[config.mk]
export PLATFORM = ihp-sg13g2
export DESIGN_NAME = frame_scheduler
export DESIGN_NICKNAME = d
export VERILOG_FILES = /design/src/rtl/frame_scheduler.sv
export SDC_FILE = /design/constraint.sdc
export NUM_CORES = 1
export LEC_CHECK = 0
export BUFFER_PORTS_ARGS = -buffer_cell sg13g2_buf_2
export CORE_MARGIN = 20
export CORE_UTILIZATION = 60
export CTS_BUF_LIST = sg13g2_buf_8
export DETAILED_ROUTE_END_ITERATION = 6
export PLACE_DENSITY = 0.84
export SYNTH_ARGS = -nofsm -noshare
export SYNTH_HDL_FRONTEND = slang
export SYNTH_SLANG_ARGS = --single-unit
[constraint.sdc]
create_clock -name ACLK -period 2.6 [get_ports ACLK]
set_input_delay 0.52 -clock ACLK [delete_from_list [all_inputs] [get_ports ACLK]]
set_output_delay 0.52 -clock ACLK [all_outputs]
set_load 0.005 [all_outputs]
[src/rtl/frame_scheduler.sv]
// Frame scheduler: sequences BRAM-to-stream frames with inter-frame gaps and
// hands the BRAM to a loader only at frame boundaries.
//
//   state | meaning
//   IDLE  | no run active, waiting for a start or a load request
//   LOAD  | loader owns the BRAM, streaming disabled
//   RUN   | streaming a frame, counting handshaked beats
//   GAP   | idle cycles between frames of a run
module frame_scheduler #(
  parameter int FRAME_WORDS = 1040,
  parameter int CNT_W       = 16
) (
  input  logic             ACLK,
  input  logic             ARESET,
  input  logic             CFG_START,
  input  logic             CFG_STOP,
  input  logic [CNT_W-1:0] CFG_NUM_FRAMES,
  input  logic [CNT_W-1:0] CFG_GAP,
  input  logic             LOAD_REQ,
  input  logic             LOAD_DONE,
  output logic             LOAD_GNT,
  output logic             STRM_EN,
  input  logic             MON_TVALID,
  input  logic             MON_TREADY,
  input  logic             MON_TLAST,
  output logic             BUSY,
  output logic [CNT_W-1:0] FRAME_CNT,
  output logic             DONE,
  output logic             ERR
);

  typedef enum logic [1:0] {S_IDLE, S_LOAD, S_RUN, S_GAP} state_t;

  localparam logic [CNT_W-1:0] FRAME_LEN = CNT_W'(FRAME_WORDS);
  localparam logic [CNT_W-1:0] ONE       = CNT_W'(1);

  state_t           state, state_nxt;
  logic [CNT_W-1:0] num_frames, gap_len, gap_cnt, beat_cnt;
  logic             start_pend, stop_flag, run_active;

  logic             beat, frame_end, stop_now, last_frame;
  logic             start_run, end_run;
  logic [CNT_W-1:0] frame_next, beat_next;

  assign beat       = (state == S_RUN) && MON_TVALID && MON_TREADY;
  assign frame_end  = beat && MON_TLAST;
  assign frame_next = FRAME_CNT + ONE;
  assign beat_next  = beat_cnt + ONE;
  // A stop request arriving in the same cycle as a boundary takes effect at once.
  assign stop_now   = stop_flag || CFG_STOP;
  assign last_frame = stop_now || ((num_frames != '0) && (frame_next == num_frames));

  always_comb begin
    state_nxt = state;
    start_run = 1'b0;
    end_run   = 1'b0;
    case (state)
      S_IDLE: begin
        if (LOAD_REQ) begin
          state_nxt = S_LOAD;
        end else if (CFG_START) begin
          state_nxt = S_RUN;
          start_run = 1'b1;
        end
      end
      S_LOAD: begin
        if (LOAD_DONE) begin
          if (run_active) begin
            if (stop_now) begin
              state_nxt = S_IDLE;
              end_run   = 1'b1;
            end else begin
              state_nxt = (gap_len != '0) ? S_GAP : S_RUN;
            end
          end else if (start_pend) begin
            state_nxt = S_RUN;
            start_run = 1'b1;
          end else begin
            state_nxt = S_IDLE;
          end
        end
      end
      S_RUN: begin
        if (frame_end) begin
          if (last_frame) begin
            state_nxt = S_IDLE;
            end_run   = 1'b1;
          end else if (LOAD_REQ) begin
            state_nxt = S_LOAD;
          end else if (gap_len != '0) begin
            state_nxt = S_GAP;
          end
        end
      end
      S_GAP: begin
        if (stop_now) begin
          state_nxt = S_IDLE;
          end_run   = 1'b1;
        end else if (LOAD_REQ) begin
          state_nxt = S_LOAD;
        end else if (gap_cnt == ONE) begin
          state_nxt = S_RUN;
        end
      end
      default: state_nxt = S_IDLE;
    endcase
  end

  always_ff @(posedge ACLK) begin
    if (ARESET) begin
      state      <= S_IDLE;
      STRM_EN    <= 1'b0;
      LOAD_GNT   <= 1'b0;
      BUSY       <= 1'b0;
      DONE       <= 1'b0;
      ERR        <= 1'b0;
      FRAME_CNT  <= '0;
      beat_cnt   <= '0;
      gap_cnt    <= '0;
      num_frames <= '0;
      gap_len    <= '0;
      start_pend <= 1'b0;
      stop_flag  <= 1'b0;
      run_active <= 1'b0;
    end else begin
      state    <= state_nxt;
      STRM_EN  <= (state_nxt == S_RUN);
      LOAD_GNT <= (state_nxt == S_LOAD);
      BUSY     <= (state_nxt != S_IDLE);
      DONE     <= end_run;

      if (start_run) begin
        num_frames <= CFG_NUM_FRAMES;
        gap_len    <= CFG_GAP;
        FRAME_CNT  <= '0;
        beat_cnt   <= '0;
        stop_flag  <= 1'b0;
        start_pend <= 1'b0;
        run_active <= 1'b1;
      end else begin
        if ((state == S_IDLE) && LOAD_REQ && CFG_START)
          start_pend <= 1'b1;
        if (end_run) begin
          run_active <= 1'b0;
          stop_flag  <= 1'b0;
        end else if ((state != S_IDLE) && CFG_STOP) begin
          stop_flag <= 1'b1;
        end
        if (beat) begin
          if (MON_TLAST) begin
            beat_cnt  <= '0;
            FRAME_CNT <= frame_next;
            if (beat_next != FRAME_LEN)
              ERR <= 1'b1;
          end else begin
            beat_cnt <= beat_next;
          end
        end
      end

      // Gap timer: loaded on entry, leaves GAP at terminal count 1.
      if ((state_nxt == S_GAP) && (state != S_GAP))
        gap_cnt <= gap_len;
      else if (state == S_GAP)
        gap_cnt <= gap_cnt - ONE;
    end
  end

endmodule

==> flow_metrics.py, run 1 <==
metrics = {
    "routing": {
        "route.detailed.drc": 0,
        "vias": 4434,
        "ant_nets": 0,
        "drtIter0Drc": 232,
        "drtPass1Iterations": 5,
        "wl_per_cell_um": 22.5,
        "detail_route.vias_per_cell": 5.89,
        "metal3_length_um": 7300,
        "wl_metal2_um": 9000,
        "drt_wl_total_um": 16900,
        "wl_metal4_um": 564,
    },
    "critical_path": {
        "end_kind": "flop",
        "required_ns": 2.71,
        "worstSetupStartpointType": "flop",
        "slowest_delay_ns": 0.27,
        "crit_slowest_cell": "dfrbpq_1",
        "path_cells": "nand3_1 > buf_1 > nor4_2 > nand4_1 > xnor2_1 > nor4_2 > a221oi_1 > a21o_1 > buf_1 > a22oi_1 > a21oi_1",
        "crit_family": "simple AND/OR/NAND/NOR gates",
        "path_buf_inv": 2,
        "path_class": "reg2reg",
        "crit_fanout": 8,
        "arrival_ns": 2.46,
    },
    "timing": {
        "rsz0062_at_grt": "no",
        "drv_fanout": 1,
        "setup_viol": 0,
        "worst_slack_ns": 0.247,
        "slew_viol_final": 0,
        "fmax_mhz": 425,
        "period_share_pct": 90.5,
        "period_minus_slack_ns": 2.35,
        "clock_skew_ns": 0.00470,
        "finalSetupTns_ns": 0,
        "worst_slew_pin_slew_ns": 0.300,
        "hold_violations": 0,
        "maxSlewHeadroom_pct": 88.0,
    },
    "logic_synthesis": {
        "syn_area_per_cell_um2": 15.5,
        "yosysWarningCount": 1,
        "synth.distinct_cells": 32,
        "synth_comb_area_leader": "simple AND/OR/NAND/NOR gates",
        "synth_ff_type": "dfrbpq_1",
        "muxShareOfSynthArea_pct": 0.800,
        "yosys.area_share.simple_pct": 27.3,
        "synthXorXnorAreaFrac_pct": 5.92,
        "synth-compound-area-share_pct": 11.8,
        "yosysSeqAreaShare_pct": 48.6,
        "ys_ff_latch": 90,
        "synthTopCellsByArea": "dfrbpq_1 49%, nand2_1 6.9%, a21oi_1 6.8%, nor2_1 5.3%, xor2_1 3.2%",
        "syn-cell-area_um2": 9070,
        "yosys.area.top_type_share_pct": 48.6,
        "synthCells": 586,
        "netlist.top_cell.by_area": "dfrbpq_1",
    },
    "grt": {
        "overflow": 0,
        "antenna_found_initial": 0,
        "grt_first_pass_wirelength_um": 27700,
        "grt_pass1_vias": 4456,
        "gr-usage-metal4_pct": 0,
        "grt_max_degree": 17,
        "use_metal3_pct": 13.8,
        "track_usage_pct": 8.99,
        "use_metal2_pct": 23.3,
        "grt-busiest-layer": "Metal2",
    },
    "pwr": {
        "powerDensity_nw_per_um2": 288,
        "peakVddDrop_uv": 3910,
        "p_leak_nw": 289,
    },
    "place": {
        "dp_hpwl_um": 13300,
        "portBuffers": 61,
        "gp_congestion": 0.516,
        "placed_cell_area_um2": 10100,
        "dpl_worst_slack_ns": 0.328,
    },
    "die": {
        "start_util_pct": 63.2,
        "core_um2": 14300,
        "die_h_um": 163,
        "die_area_um2": 26600,
        "num_tap_cells": 0,
        "rows": 31,
        "die_w_um": 163,
        "io_pins": 62,
    },
    "clock_tree": {
        "path_clk_slew_ns": 0.03,
        "clock_latency_ns": 0.23,
        "cts.htree.levels": 4,
        "ctsResizeCount": 0,
        "hold_buffers": 0,
        "post-cts-setup-buffer-count": 0,
        "cts_made_buffers": 17,
        "clk_path_buf_depth": 2,
        "cts_sinks": 90,
        "clock-root-buffer": "buf_8",
        "cts_tree": "built",
    },
    "flow_run": {
        "cap_violations": 0,
    },
    "final_layout": {
        "areaGrowthSynthToFinish_pct": 16.6,
        "num_antenna_cells": 0,
        "finalNetCount": 790,
        "fin_area_um2": 10600,
        "fillers": 649,
        "layout_common_cells": "90 x dfrbpq_1, 90 x tiehi, 86 x nand2_1",
        "drive_gt1_share_pct": 10.9,
        "final_core_util_pct": 73.7,
    },
    "worst_hold_path": {
        "hold_path_class": "reg2reg",
    },
    "outcome": {
        "violations": "max-fanout violations",
        "status": "finished with violations",
    },
}
==> path summary, 6_finish.rpt <==
kind           startpoint  slack (ns)    endpoint  cells after the start
min reg2reg    start_pend        0.31  start_pend                      2
min            start_pend        0.31  start_pend                      2
max          FRAME_CNT[0]        0.25  gap_cnt[5]                     11
max reg2reg  FRAME_CNT[0]        0.25  gap_cnt[5]                     11
==> kinds of logic (layout without fill, tap and decap cells) <==
group,Yosys count,after routing
AOI/OAI and AO/OA,110,110
xor gates and xnor gates,37,37
and+or+nand+nor,281,281
DFF,90,90
other,1,90
buffers and inverters,63,141
muxes,4,4
==> cell usage after synthesis, drive strengths merged (8+ instances only) <==
| cell type | n |
|---|---|
| dfrbpq | 90 |
| nand2 | 86 |
| a21oi | 69 |
| nor2 | 66 |
| buf | 40 |
| nand3 | 25 |
| inv | 23 |
| xor2 | 20 |
| nor4 | 18 |
| a22oi | 17 |
| nor3 | 17 |
| xnor2 | 17 |
| o21ai | 16 |
| nand4 | 14 |
| nand3b | 13 |
| nand2b | 9 |
| and2 | 8 |
==> state kept, by name, indices dropped and copies added (netlist names) <==
signal and count:
gap_len 16, num_frames 16, ERR 1, gap_cnt 16, FRAME_CNT 16, beat_cnt 16, LOAD_GNT 1, BUSY 1
state 2, STRM_EN 1, stop_flag 1, DONE 1, start_pend 1, run_active 1
==> layer usage <==
metal	vias to the layer above	share of wire, %
Metal5	-	0.30
Metal4	6	3.3
Metal3	135	43
Metal2	1976	53
Metal1	2317	-
==> worst min-delay path, delay by kind of cell, from the launching register on <==
kind / cells / cell delay (ns)
compound gates: 1 / 0.06
flops: 1 / 0.17
buf+inv: 1 / 0.04
==> final cells by class <==
class | count | area (um2) | area share (%)
sequential | 90 | 4410 | 41.7
multi-input combinational | 432 | 4150 | 39.3
timing repair buffer | 95 | 800 | 7.57
tie | 90 | 653 | 6.18
clock buffer | 17 | 401 | 3.79
inverter | 23 | 125 | 1.18
clock inverter | 6 | 32.7 | 0.309
==> per-stage QoR <==
| stage | power, mW | hold WS, ns | cells |
|---|---|---|---|
| final | 3.04 | 0.307 | 753 |
| after global routing | 3.13 | 0.329 | 753 |
| after CTS | 3.05 | 0.308 | 753 |
| after detailed placement | 2.22 | 0.299 | 730 |
| after global placement | 2.21 | 0.294 | 730 |
| after floorplan | 2.15 | 0.273 | 675 |
==> report_power, final <==
group	switching [mW]	internal, mW
combinational	0.144	0.0930
clock	0.345	0.483
sequential	0.0334	1.94
total	0.523	2.52
Power figures use the tool's default switching activity.
==> run 2, diff against run 1 <==
Settings changed: CORE_ASPECT_RATIO set to 1.1.
==> run 2 against run 1 <==
Effect of this change:
- the run still ends with max-fanout violations unresolved
- clock skew grew 0.0012 ns
- largest cell class unchanged
- critical path depth is the same
- first-iteration DRC count shrank 0.43%
==> flow_metrics.py, run 2 (synthesized netlist as in run 1, its figures left out) <==
metrics = {
    "pwr": {
        "peakVddDrop_uv": 4470,
        "intPower_mw": 2.52,
        "powerDensity_nw_per_um2": 288,
        "p_sw_uw": 524,
        "clkPwrFrac_pct": 27.4,
        "pwr-share-comb_pct": 7.6,
        "seqPwrFrac_pct": 65.0,
        "switching_share_pct": 17.2,
        "total_power_mw": 3.04,
        "p_leak_nw": 301,
    },
    "timing": {
        "drv_fanout": 1,
        "slew_viol_final": 0,
        "period_minus_slack_ns": 2.39,
        "hold_violations": 0,
        "rsz0062_at_grt": "no",
        "finalSetupTns_ns": 0,
        "maxSlewHeadroom_pct": 87.8,
        "setup_viol": 0,
        "worst_slew_pin_slew_ns": 0.306,
        "fmax_mhz": 418,
        "period_share_pct": 91.9,
        "clock_skew_ns": 0.00587,
    },
    "critical_path": {
        "path_class": "reg2reg",
        "worstSetupStartpointType": "flop",
        "crit_fanout": 8,
        "path_buf_inv": 2,
        "timing.rr.start": "FRAME_CNT[0]",
        "slowest_delay_ns": 0.31,
        "crit_slowest_cell": "nand3_1",
        "cp.depth": 11,
        "path_cells": "nand3_1 > buf_1 > o21ai_1 > nand4_1 > or4_1 > nor4_2 > a221oi_1 > a21oi_2 > buf_1 > nand3_1 > a21oi_1",
        "required_ns": 2.70,
        "rr_worst_depth": 11,
        "rr_endpoint": "gap_cnt[4]",
        "startpoint": "FRAME_CNT[0]",
        "r2r_setup_slack_ns": 0.21,
        "crit_end": "gap_cnt[4]",
        "end_kind": "flop",
        "crit_family": "simple AND/OR/NAND/NOR gates",
        "arrival_ns": 2.49,
    },
    "routing": {
        "wl_per_cell_um": 22.1,
        "detail_route.vias_per_cell": 5.76,
        "drtPass1Iterations": 4,
        "ant_nets": 0,
        "vias": 4313,
        "route.detailed.drc": 0,
        "drtIter0Drc": 231,
        "drt_wl_total_um": 16500,
    },
    "die": {
        "io_pins": 62,
        "core_um2": 14500,
        "start_util_pct": 62.3,
        "die_w_um": 157,
        "die_h_um": 169,
        "num_tap_cells": 0,
        "rows": 33,
        "die_area_um2": 26600,
    },
    "final_layout": {
        "multi_input_area_um2": 4150,
        "seq_area_um2": 4410,
        "drive_gt1_share_pct": 11.1,
        "areaGrowthSynthToFinish_pct": 16.3,
        "finalNetCount": 786,
        "fillers": 673,
        "num_antenna_cells": 0,
        "layout_common_cells": "90 x dfrbpq_1, 90 x tiehi, 86 x nand2_1",
    },
    "clock_tree": {
        "hold_buffers": 0,
        "cts_tree": "built",
        "clock-root-buffer": "buf_8",
        "clock_latency_ns": 0.23,
        "cts_made_buffers": 17,
        "cts_sinks": 90,
        "ctsResizeCount": 0,
        "post-cts-setup-buffer-count": 0,
        "path_clk_slew_ns": 0.03,
        "cts.htree.levels": 4,
        "clk_path_buf_depth": 2,
    },
    "grt": {
        "grt_pass1_vias": 4334,
        "overflow": 0,
        "grt_first_pass_wirelength_um": 26700,
        "antenna_found_initial": 0,
        "track_usage_pct": 8.77,
        "grt_max_degree": 17,
    },
    "worst_hold_path": {
        "hold_path_class": "reg2reg",
    },
    "place": {
        "gp_congestion": 0.519,
        "dp_hpwl_um": 13100,
        "portBuffers": 61,
    },
    "outcome": {
        "status": "finished with violations",
        "violations": "max-fanout violations",
    },
    "flow_run": {
        "cap_violations": 0,
    },
}
-- run 2: worst reg2reg max path: cells and delay by family (launching register included) --
kind                   cells  stage delay [ns]
AND/OR/NAND/NOR            5             1.00
AO/OA/AOI/OAI              4             0.59
buffers and inverters      2             0.41
flip-flops                 1             0.27
-- run 2: layout make-up --
type                    count  share of cell area [%]
clock buffers              17                    3.80
clock inverters             6                   0.310
inverters                  23                    1.19
multi-input cells         432                    39.4
flip-flops and latches     90                    41.8
tie cells                  90                    6.19
repair buffers             91                    7.33
-- run 2: power groups by stage --
| stage | sequential (mW) | clock, mW | combinational (mW) |
|---|---|---|---|
| floorplan | 1.98 | 0 | 0.170 |
| global placement | 1.99 | 0 | 0.219 |
| detailed placement | 1.99 | 0 | 0.228 |
| CTS | 1.98 | 0.851 | 0.229 |
| global route | 1.98 | 0.902 | 0.260 |
| finish | 1.98 | 0.834 | 0.232 |
-- run 2: metal layers --
layer   vias to the layer above  routed length, um  global-route usage [%]
Metal5                        -                  0                       0
Metal2                     1898               9020                    22.8
Metal3                      107               6960                    13.2
Metal4                        0                568                   0.137
Metal1                     2308                  -                       -
-- run 2: worst min path at each step --
stage          slack (ns)         end       start  cells after the start
2_1_floorplan        0.27  start_pend  start_pend                      2
3_3_place_gp         0.29  start_pend  start_pend                      2
3_5_place_dp         0.31   stop_flag   stop_flag                      2
4_1_cts              0.32   stop_flag   stop_flag                      2
5_1_grt              0.34  gap_cnt[3]  gap_cnt[3]                      2
6_report             0.32   stop_flag   stop_flag                      2
-- run 2: metrics by stage --
stage | setup WS (ns) | hold slack [ns] | util (%) | area [um2] | std cells
4_1_cts | 0.233 | 0.316 | 72.5 | 10500 | 749
2_1_floorplan | 0.777 | 0.273 | - | 9720 | 675
3_3_place_gp | 0.419 | 0.289 | 69.5 | 10100 | 726
6_report | 0.210 | 0.316 | 72.5 | 10500 | 749
3_5_place_dp | 0.252 | 0.307 | 69.5 | 10100 | 726
5_1_grt | 0.0303 | 0.339 | 72.5 | 10500 | 749
==> run 3, diff against run 2 <==
Settings changed: ABC_CLOCK_PERIOD_IN_PS set to 2300.
Clock period 2.6 ns to 2.3 ns, I/O delays scaled along.
==> run 3 against run 2 <==
Effect of this change:
- the flow still finishes with violations (max-fanout violations)
- cell count grew 1.3%
- core utilization up 0.52 points
- critical path type unchanged
- register-to-register slack lost 0.07 ns
- flip-flop and latch count unchanged
- global-route usage grew 0.17 points
- critical path depth fell by 1
- wire length rose by 2.6%
- die area unchanged
- total power grew 13%
- non-clock buffer count increased by 10
- largest power group unchanged
- combinational power increased by 13%
- setup slack worse by 0.072 ns
==> flow_metrics.py, run 3 (synthesized netlist as in run 1, its figures left out) <==
metrics = {
    "die": {
        "core_um2": 14500,
        "io_pins": 62,
        "die_h_um": 169,
        "start_util_pct": 62.3,
        "num_tap_cells": 0,
        "die_w_um": 157,
        "rows": 33,
        "die_area_um2": 26600,
    },
    "routing": {
        "route.detailed.drc": 0,
        "drtPass1Iterations": 5,
        "drt_wl_total_um": 17000,
        "ant_nets": 0,
        "detail_route.vias_per_cell": 5.94,
        "drtIter0Drc": 355,
        "vias": 4507,
        "wl_per_cell_um": 22.4,
    },
    "pwr": {
        "powerDensity_nw_per_um2": 323,
        "peakVddDrop_uv": 6820,
        "p_leak_nw": 293,
        "p_sw_uw": 590,
        "pwr-share-comb_pct": 7.7,
        "clkPwrFrac_pct": 27.3,
        "seqPwrFrac_pct": 65.0,
        "intPower_mw": 2.85,
        "switching_share_pct": 17.2,
    },
    "grt": {
        "grt_pass1_vias": 4382,
        "track_usage_pct": 8.94,
        "grt_first_pass_wirelength_um": 27500,
        "overflow": 0,
        "antenna_found_initial": 0,
        "grt_max_degree": 17,
    },
    "clock_tree": {
        "cts_made_buffers": 17,
        "clk_path_buf_depth": 2,
        "hold_buffers": 0,
        "clock_latency_ns": 0.23,
        "path_clk_slew_ns": 0.03,
        "cts.htree.levels": 4,
        "cts_tree": "built",
        "clock-root-buffer": "buf_8",
        "cts_sinks": 90,
    },
    "timing": {
        "drv_fanout": 1,
        "fmax_mhz": 463,
        "setup_viol": 0,
        "worst_slew_pin_slew_ns": 0.365,
        "hold_violations": 0,
        "worst_slack_ns": 0.138,
        "maxSlewHeadroom_pct": 85.5,
        "slew_viol_final": 0,
        "whs_ns": 0.302,
        "finalSetupTns_ns": 0,
        "period_share_pct": 94.0,
        "clock_skew_ns": 0.00664,
        "period_minus_slack_ns": 2.16,
    },
    "final_layout": {
        "layout_common_cells": "90 x dfrbpq_1, 90 x tiehi, 86 x nand2_1",
        "fin_area_um2": 10600,
        "finalNetCount": 796,
        "drive_gt1_share_pct": 11.2,
        "fillers": 680,
        "areaGrowthSynthToFinish_pct": 17.1,
        "num_antenna_cells": 0,
    },
    "critical_path": {
        "arrival_ns": 2.26,
        "end_kind": "flop",
        "required_ns": 2.39,
        "path_class": "reg2reg",
        "timing.rr.start": "FRAME_CNT[3]",
        "crit_fanout": 7,
        "worstSetupStartpointType": "flop",
        "startpoint": "FRAME_CNT[3]",
    },
    "flow_run": {
        "cap_violations": 0,
    },
    "place": {
        "dp_hpwl_um": 13200,
        "portBuffers": 61,
        "gp_congestion": 0.519,
        "dpl_worst_slack_ns": 0.0631,
        "placed_cell_area_um2": 10100,
    },
    "worst_hold_path": {
        "hold_path_class": "reg2reg",
        "min_from": "start_pend",
    },
    "outcome": {
        "status": "finished with violations",
        "violations": "max-fanout violations",
    },
}
-- run 3: cell types whose count changed in the layout (fill, tap and decap cells not counted), sizes merged --
cell and change:
buf +10
-- run 3: power by group through the flow --
stage               clock network (mW)  logic, mW  registers, mW
global route                      1.01      0.296           2.24
detailed placement                   0      0.257           2.25
floorplan                            0      0.192           2.24
finish                           0.938      0.263           2.23
global placement                     0      0.247           2.25
CTS                              0.955      0.259           2.23
-- run 3: metal layers --
metal	GRT usage [%]	wire [um]
Metal5	0	20
Metal2	24.0	9130
Metal3	12.9	7060
Metal4	0.119	777
-- run 3: metrics by stage --
stage | power, mW | utilization [%] | cells
finish | 3.44 | 73.0 | 759
global route | 3.55 | 73.0 | 759
CTS | 3.45 | 72.7 | 752
detailed placement | 2.51 | 69.7 | 729
global placement | 2.50 | 69.7 | 729
floorplan | 2.43 | - | 675
-- run 3: timing repair --
item	4_1_cts	5_1_grt
setup buffers	0	7
resized for setup	0	0
setup endpoints to repair	0	16
-- run 3: worst max-delay path, cell delays in order (launching register included) --
cell and delay, ns:
dfrbpq_1 0.24, nand3_1 0.25, nor4_2 0.26, or2_1 0.15, nand4_1 0.15, and4_1 0.15, a221oi_1 0.23, a21o_1 0.20
buf_1 0.17, a22oi_1 0.11, a21oi_1 0.11
-- run 3: final timing paths --
check	endpoint	slack [ns]	cells past startpoint
worst max-delay path	gap_cnt[10]	0.14	10
worst min register to register	start_pend	0.30	2
worst max register to register	gap_cnt[10]	0.14	10
worst min-delay path	start_pend	0.30	2
-- run 3: cell type report --
cell class | count | area [um2] | area share (%)
Clock buffer | 17 | 401 | 3.77
Clock inverter | 6 | 32.7 | 0.307
Inverter | 23 | 125 | 1.18
Multi-Input combinational cell | 432 | 4150 | 39.1
Sequential cell | 90 | 4410 | 41.5
Tie cell | 90 | 653 | 6.15
Timing Repair Buffer | 101 | 849 | 7.99
